`src/rtl/add_loa_pipe_if.sv`:
```
// add_loa_pipe_if: operand/result handshake bundle
// for the pipelined approximate adder
interface add_loa_pipe_if #(
  parameter int WIDTH = 8,
  parameter int KMAX  = 4
);
  localparam int KW = (KMAX > 0) ? $clog2(KMAX + 1) : 1;

  logic             IN_VALID;
  logic             IN_READY;
  logic [WIDTH-1:0] A;
  logic [WIDTH-1:0] B;
  logic [KW-1:0]    K;
  logic             OUT_VALID;
  logic             OUT_READY;
  logic [WIDTH:0]   O;

  modport master (
    output IN_VALID, A, B, K, OUT_READY,
    input  IN_READY, OUT_VALID, O
  );

  modport slave (
    input  IN_VALID, A, B, K, OUT_READY,
    output IN_READY, OUT_VALID, O
  );
endinterface

```
`src/rtl/add_loa_pipe.sv`:
```
// add_loa_pipe: pipelined lower-part-OR adder
// per-beat approximate width, one carry segment per stage
module add_loa_pipe #(
  parameter int WIDTH = 8,
  parameter int SEG   = 4,
  parameter int KMAX  = 4
) (
  input logic           CLK,
  input logic           RST_N,
  add_loa_pipe_if.slave io
);
  localparam int NS = (WIDTH + SEG - 1) / SEG;
  localparam int KW = (KMAX > 0) ? $clog2(KMAX + 1) : 1;

  typedef logic [WIDTH-1:0] word_t;

  logic [NS:0]   v_q;
  logic [NS:0]   adv;
  word_t         a_q   [NS];
  word_t         b_q   [NS];
  logic [KW-1:0] ke_q  [NS];
  word_t         sum_q [NS];
  logic [NS-1:0] c_q;
  word_t         sum_d [NS];
  logic [NS-1:0] c_d;
  word_t         sin   [NS];
  logic [NS-1:0] cin;
  logic [KW-1:0] ke_in;

  assign ke_in = (io.K > KW'(KMAX)) ? KW'(KMAX) : io.K;

  always_comb begin
    logic r;
    adv = '0;
    r = !v_q[NS] || io.OUT_READY;
    adv[NS] = r;
    for (int s = NS - 1; s >= 0; s--) begin
      r = !v_q[s] || r;
      adv[s] = r;
    end
  end

  always_comb begin
    sin[0] = '0;
    cin[0] = 1'b0;
    for (int s = 1; s < NS; s++) begin
      sin[s] = sum_q[s-1];
      cin[s] = c_q[s-1];
    end
  end

  // each bit picks OR or full-add from its own Ke
  always_comb begin
    word_t ps;
    logic  cy;
    int    k;
    ps = '0;
    cy = 1'b0;
    k  = 0;
    for (int s = 0; s < NS; s++) begin
      ps = sin[s];
      cy = cin[s];
      k  = int'(ke_q[s]);
      for (int i = 0; i < WIDTH; i++) begin
        if (i / SEG == s) begin
          if (i < k) begin
            ps[i] = a_q[s][i] | b_q[s][i];
            cy = (i == k - 1) && a_q[s][i] && b_q[s][i];
          end else begin
            ps[i] = a_q[s][i] ^ b_q[s][i] ^ cy;
            cy = (a_q[s][i] & b_q[s][i])
               | (cy & (a_q[s][i] ^ b_q[s][i]));
          end
        end
      end
      sum_d[s] = ps;
      c_d[s]   = cy;
    end
  end

  always_ff @(posedge CLK or negedge RST_N) begin
    if (!RST_N) begin
      v_q <= '0;
      c_q <= '0;
      for (int s = 0; s < NS; s++) begin
        a_q[s]   <= '0;
        b_q[s]   <= '0;
        ke_q[s]  <= '0;
        sum_q[s] <= '0;
      end
    end else begin
      if (adv[0]) v_q[0] <= io.IN_VALID;
      if (adv[0] && io.IN_VALID) begin
        a_q[0]  <= io.A;
        b_q[0]  <= io.B;
        ke_q[0] <= ke_in;
      end
      for (int s = 0; s < NS; s++) begin
        if (adv[s+1]) v_q[s+1] <= v_q[s];
        if (adv[s+1] && v_q[s]) begin
          sum_q[s] <= sum_d[s];
          c_q[s]   <= c_d[s];
        end
      end
      for (int s = 1; s < NS; s++) begin
        if (adv[s] && v_q[s-1]) begin
          a_q[s]  <= a_q[s-1];
          b_q[s]  <= b_q[s-1];
          ke_q[s] <= ke_q[s-1];
        end
      end
    end
  end

  assign io.IN_READY  = adv[0];
  assign io.OUT_VALID = v_q[NS];
  assign io.O         = {c_q[NS-1], sum_q[NS-1]};
endmodule

```
`src/flat_wrapper.sv`:
```
// flat-port wrapper written by rule: the top's interface ports become plain ports
module add_loa_pipe_flat 
#(
  parameter int WIDTH = 8,
  parameter int SEG   = 4,
  parameter int KMAX  = 4
)
  (CLK, RST_N, io_IN_VALID, io_A, io_B, io_K, io_OUT_READY, io_IN_READY, io_OUT_VALID, io_O);
  add_loa_pipe_if #(.WIDTH(WIDTH), .KMAX(KMAX)) io_i ();
  input logic CLK;
  input logic RST_N;
  input wire logic [$bits(io_i.IN_VALID)-1:0] io_IN_VALID;
  input wire logic [$bits(io_i.A)-1:0] io_A;
  input wire logic [$bits(io_i.B)-1:0] io_B;
  input wire logic [$bits(io_i.K)-1:0] io_K;
  input wire logic [$bits(io_i.OUT_READY)-1:0] io_OUT_READY;
  output wire logic [$bits(io_i.IN_READY)-1:0] io_IN_READY;
  output wire logic [$bits(io_i.OUT_VALID)-1:0] io_OUT_VALID;
  output wire logic [$bits(io_i.O)-1:0] io_O;
  assign io_i.IN_VALID = io_IN_VALID;
  assign io_i.A = io_A;
  assign io_i.B = io_B;
  assign io_i.K = io_K;
  assign io_i.OUT_READY = io_OUT_READY;
  assign io_IN_READY = io_i.IN_READY;
  assign io_OUT_VALID = io_i.OUT_VALID;
  assign io_O = io_i.O;
  add_loa_pipe #(.WIDTH(WIDTH), .SEG(SEG), .KMAX(KMAX)) u_core (.CLK(CLK), .RST_N(RST_N), .io(io_i));
endmodule
```
`config.mk`:
```
export PLATFORM = asap7
export DESIGN_NAME = add_loa_pipe_flat
export DESIGN_NICKNAME = d
export VERILOG_FILES = /design/src/rtl/add_loa_pipe_if.sv /design/src/rtl/add_loa_pipe.sv /design/src/flat_wrapper.sv
export SDC_FILE = /design/constraint.sdc
export NUM_CORES = 1
export LEC_CHECK = 0
export BUFFER_PORTS_ARGS = -buffer_cell BUFx4_ASAP7_75t_R
export CAP_MARGIN = 20
export CORE_AREA = 3 3 11.9 12.1
export CORNER = WC
export CTS_CLUSTER_DIAMETER = 30
export DETAILED_ROUTE_END_ITERATION = 16
export DIE_AREA = 0 0 14.9 15.1
export SETUP_SLACK_MARGIN = 5.0
export SYNTH_ARGS = -nofsm -noshare
export SYNTH_HDL_FRONTEND = slang
export SYNTH_SLANG_ARGS = --single-unit
```
`constraint.sdc`:
```
# times in ps, capacitances in fF
create_clock -name CLK -period 670 [get_ports CLK]
set_input_delay 67 -clock CLK [delete_from_list [all_inputs] [get_ports CLK]]
set_output_delay 67 -clock CLK [all_outputs]
set_load 2 [all_outputs]
```
==> reports/metrics.cfg, run 1 <==
[cts]
cts_setup_buffers = 0
hold_buffers = 0
cts-root-buf = BUFx2
cts.repair.resized = 0
clkSinkCount = 47
clockBufferDepth = 2
numCtsBuffers = 5
clkTransAtPathRegs_ps = 63
clk_latency_ps = 83
cts_tree = built
htree_levels = 2

[timing]
grt_setup_unrepaired = no
setup_tns_ps = 0
final-hold-violation-count = 0
slew_viol_final = 0
fin_skew_ps = 7.66
fmax_mhz = 1770
fin_crit_sh_pct = 84.3
hold_slack_ps = 3.60
setup_viol = 0
period_minus_slack_ps = 565
slew_headroom_pct = 47.0
worst_slew_pin_slew_ps = 170

[synthesis]
avgSynthCellArea_um2 = 0.148
synth.area.top_cells = DFFASRHQNx1, OA21x2, AO21x1, NAND2x1, INVx1
ys.flop_type = DFFASRHQNx1
ys_ff_latch = 47
synthArstFlopShare_pct = 100
yosysSeqAreaShare_pct = 51.8
yosysMostFrequentCell = DFFASRHQNx1
yosysTopAreaCell = DFFASRHQNx1
ys_types = 29
synth_common_cells = DFFASRHQNx1, INVx1, AO21x1
syn_area_um2 = 34.4
yosys_warnings = 1
netlist_instances = 232
synth_top_cell_area_share_pct = 51.8

[pwr]
p_per_area_nw_per_um2 = 4790
leakagePower_nw = 340
switching_share_pct = 33.5
comb_power_share_pct = 37.3
p_sw_mw = 0.0666
intPower_mw = 0.132
power_frac_seq_pct = 45.2
power_frac_clock_pct = 17.4
ir_drop_mv = 1.16

[detailed_routing]
wl_m3_um = 234
highest_layer = M5
route.vias.total = 2135
viasPerCell = 5.72
m4_length_um = 77
drc_errors = 0
first_iter_violations = 64
ant_nets = 0
post_drt_wl_per_cell_um = 1.63
firstDrtPassIters = 3
wl_m2_um = 265
routed_wl_um = 608

[setup_path]
arrival_ps = 622
crit_type = register to register
worstPathMaxFanout = 6
crit_path_end_kind = register
startpoint_type = register
cp.required_ps = 727

[floorplan]
start_util_pct = 44.9
die-area_um2 = 225
dieWidth_um = 14.9
core_um2 = 76.5
die_h_um = 15.1
io_pins = 34
core.rowCount = 32

[global_route]
grt_start_max_net_pins = 48
grt_pass1_vias = 1926
grt_util_all_layers_pct = 3.36
grt-ovfl-total = 0
grt_pass1_wl_um = 987

[run]
cap_violations = 0

[placement]
gp_congestion = 0.542
io_buffers = 33
dp_hpwl_um = 480

[cells_and_area]
finalNetCount = 335
area_growth_syn_to_layout_pct = 20.9
diodes = 0
drive_above_1_share_pct = 25.6

[run_status]
run_status = completed

[min_path]
hold_class = input port to async pin

-- cell type report --
type	count	area, µm²
timing repair buffer	34	3.44
multi-input combinational	139	14.1
clock buffer	8	0.787
tie	47	2.06
inverter	34	1.50
fill	436	35.0
tap	64	1.87
sequential	47	17.8
-- per-stage QoR --
stage          cells  cell area (µm²)  power [mW]  util (%)  setup WS, ps
2_1_floorplan    278             36.4       0.150         -           158
3_3_place_gp     365             40.8       0.167      53.3           125
3_5_place_dp     365             40.8       0.167      53.3           116
4_1_cts          373             41.6       0.201      54.3           103
5_1_grt          373             41.6       0.208      54.3          81.8
6_report         373             41.6       0.199      54.3           105
-- registers in the layout, summed over array words and instances (netlist names) --
signal,count
u_core.io.O,8
u_core.b_q,12
u_core.c_q,2
u_core.ke_q,6
u_core.v_q,3
u_core.sin,4
u_core.a_q,12
-- power groups by stage --
| stage | registers (mW) | clock network [mW] | logic (mW) |
|---|---|---|---|
| 2_1_floorplan | 0.0892 | 0 | 0.0603 |
| 3_3_place_gp | 0.0917 | 0 | 0.0749 |
| 3_5_place_dp | 0.0920 | 0 | 0.0753 |
| 4_1_cts | 0.0902 | 0.0356 | 0.0755 |
| 5_1_grt | 0.0912 | 0.0377 | 0.0792 |
| 6_report | 0.0900 | 0.0347 | 0.0742 |
-- cells in the final DEF, fill, tap and decap left out --
cell	instances
OR3x1	6
TIEHIx1	47
AND2x2	7
AO221x1	2
BUFx4	33
NAND2x1	21
BUFx8	2
OR4x1	2
AND3x1	12
XOR2x2	1
DFFASRHQNx1	47
AO21x1	23
AO21x2	1
OAI22x1	1
FAx1	4
OA211x2	2
AO32x1	1
OA21x2	21
AND4x1	3
INVx2	1
OR2x2	2
AOI211x1	2
INVx1	33
OR5x1	1
BUFx2	7
OAI21x1	8
AOI21x1	6
NOR2x1	11
NOR2x2	2
-- kinds of logic (layout without fill, tap and decap cells) --
kind of cell	count (synthesis)	count (layout)	share of synthesized area (%)
and+or+nand+nor	67	67	17.7
buffers and inverters	45	76	7.04
other	1	47	0.127
DFF	47	47	51.8
AOI/OAI and AO/OA	67	67	20.4
adders and majority gates	4	4	2.38
xor gates and xnor gates	1	1	0.467
-- path summary, 6_finish.rpt --
path / from / endpoint / slack (ps) / cells after the start
min: RST_N / u_core.io.O[2] / 4 / 1
max in group asynchronous: RST_N / u_core.a_q[13] / 612 / 1
max reg2reg: u_core.ke_q[2] / u_core.io.O[7] / 105 / 10
min reg2reg: u_core.sin[1] / u_core.sin[1] / 83 / 1
max: u_core.ke_q[2] / u_core.io.O[7] / 105 / 10
min in group CLK: io_A[2] / u_core.a_q[10] / 14 / 2
-- critical path, stage by stage (launching register included) --
cell,delay [ps]
DFFASRHQNx1,146
NOR2x2,40
AO21x1,49
OA21x2,41
OR3x1,46
NAND2x1,26
FAx1,29
INVx1,26
FAx1,72
NAND2x1,30
OA21x2,34
-- metal layers --
layer / vias up / track usage [%]
M5: 0 / 1.51
M4: 19 / 2.52
M3: 91 / 4.94
M2: 1169 / 7.78
M6: 0 / 0
M7: - / 0
M1: 856 / -
No activity file was read; power rests on OpenSTA's default activity.
==> run 2, diff against run 1 <==
Settings changed: PLACE_DENSITY set to 0.67.
Clock period 670 ps to 470 ps, I/O delays scaled along.
==> reports/metrics.cfg, run 2 (synthesized netlist as in run 1, its figures left out) <==
[detailed_routing]
post_drt_wl_per_cell_um = 1.49
routed_wl_um = 617
viasPerCell = 5.52
firstDrtPassIters = 4
drc_errors = 0
first_iter_violations = 58
route.vias.total = 2284
ant_nets = 0

[cells_and_area]
finalNetCount = 376
fin_area_um2 = 44.5
fin_cells = 414
drive_above_1_share_pct = 34.3
area_growth_syn_to_layout_pct = 29.6
diodes = 0
final_common_cell = BUFx2
final_cell_mix = BUFx2, DFFASRHQNx1, TIEHIx1, INVx1, BUFx4

[timing]
fin_crit_sh_pct = 110
hold_slack_ps = 2.85
grt_setup_unrepaired = yes
fin_ws_ps = -48.2
fmax_mhz = 1930
final-hold-violation-count = 0
slew_headroom_pct = 33.2
fin_skew_ps = 7.64
worst_slew_pin_slew_ps = 214
setup_tns_ps = -100
period_minus_slack_ps = 518
slew_viol_final = 0
setup_viol = 4

[setup_path]
crit_path_end_kind = register
cp.depth = 10
cp-startpoint = u_core.ke_q[2]
cp_cell_sequence = NOR2x2 > OA21x2 > OA21x2 > OR3x1 > NAND2x1 > FAx1 > INVx1 > FAx1 > NAND2x1 > OA21x2
arrival_ps = 582
critical-path-top-delay-family = flip-flops
reg2reg_from = u_core.ke_q[2]
reg2reg_depth = 10
crit_type = register to register
critPathBufInv = 1
rrSetupSlack_ps = -48
cp_common_cell = OA21x2
cp.required_ps = 534
worstPathMaxFanout = 4
startpoint_type = register
cpMaxStageDelayCell = DFFASRHQNx1
crit_end = u_core.io.O[7]
reg2reg_to = u_core.io.O[7]
max_stage_delay_ps = 131

[floorplan]
start_util_pct = 44.9
die_h_um = 15.1
core.rowCount = 32
dieWidth_um = 14.9
io_pins = 34
core_um2 = 76.5
die-area_um2 = 225

[cts]
clk_latency_ps = 81
clkSinkCount = 47
htree_levels = 2
cts_tree = built
numCtsBuffers = 5
cts-root-buf = BUFx2
clockBufferDepth = 2
clkTransAtPathRegs_ps = 61

[global_route]
grt_util_all_layers_pct = 3.42
grt_pass1_wl_mm = 1.02
grt_pass1_vias = 2097
grt-ovfl-total = 0
grt_start_max_net_pins = 48

[pwr]
leakagePower_nw = 382
p_per_area_nw_per_um2 = 6640
power.total_mw = 0.296
ir_drop_mv = 1.91

[min_path]
hold_class = input port to async pin

[placement]
io_buffers = 33
gp_congestion = 0.549
place_inst = 388
dp_hpwl_um = 494
placed_area_um2 = 42.4

[run_status]
failed_checks = negative setup slack
run_status = finished, violations left

[run]
cap_violations = 0

-- run 2: worst min path at each step --
stage | slack, ps | to | startpoint | cells after the start
CTS | 5 | u_core.v_q[2] | io_OUT_READY | 3
floorplan | 19 | u_core.a_q[10] | RST_N | 0
detailed placement | 86 | u_core.sin[3] | u_core.sin[3] | 1
global placement | 85 | u_core.sin[1] | u_core.sin[1] | 1
finish | 3 | u_core.io.O[3] | RST_N | 2
global route | 2 | u_core.v_q[2] | io_OUT_READY | 3
-- run 2: area by class of cell --
class	instances	area [µm²]
clock buffer	8	0.787
fill	432	32.0
inverter	34	1.50
multi-input combinational	139	14.1
sequential	47	17.8
tap	64	1.87
tie	47	2.06
timing repair buffer	75	6.43
-- run 2: power by group --
group          internal, mW  switching (mW)  total, mW
logic                0.0660          0.0563      0.123
registers             0.111          0.0137      0.125
clock network        0.0213          0.0271     0.0485
-- run 2: stage by stage --
stage	setup WS (ps)	util (%)
floorplan	-39.8	-
global placement	-47.0	55.5
detailed placement	-56.8	55.5
CTS	-51.6	58.0
global route	-66.3	58.2
finish	-48.2	58.2
-- run 2: routing by layer --
| metal | up-vias | wire length, µm | track usage [%] |
|---|---|---|---|
| M1 | 937 | - | - |
| M2 | 1236 | 247 | 7.52 |
| M3 | 94 | 264 | 5.77 |
| M4 | 17 | 77 | 2.32 |
| M5 | 0 | 27 | 1.26 |
| M6 | 0 | 0 | 0 |
| M7 | - | 0 | 0 |
-- run 2: timing repair --
item / 4_1_cts / 5_1_grt
pin swaps: 5 / 7
setup buffers: 4 / 4
resized for setup: 1 / 0
endpoints found under the hold margin: 58 / 0
setup endpoints to repair: 4 / 6
hold buffers: 12 / 0
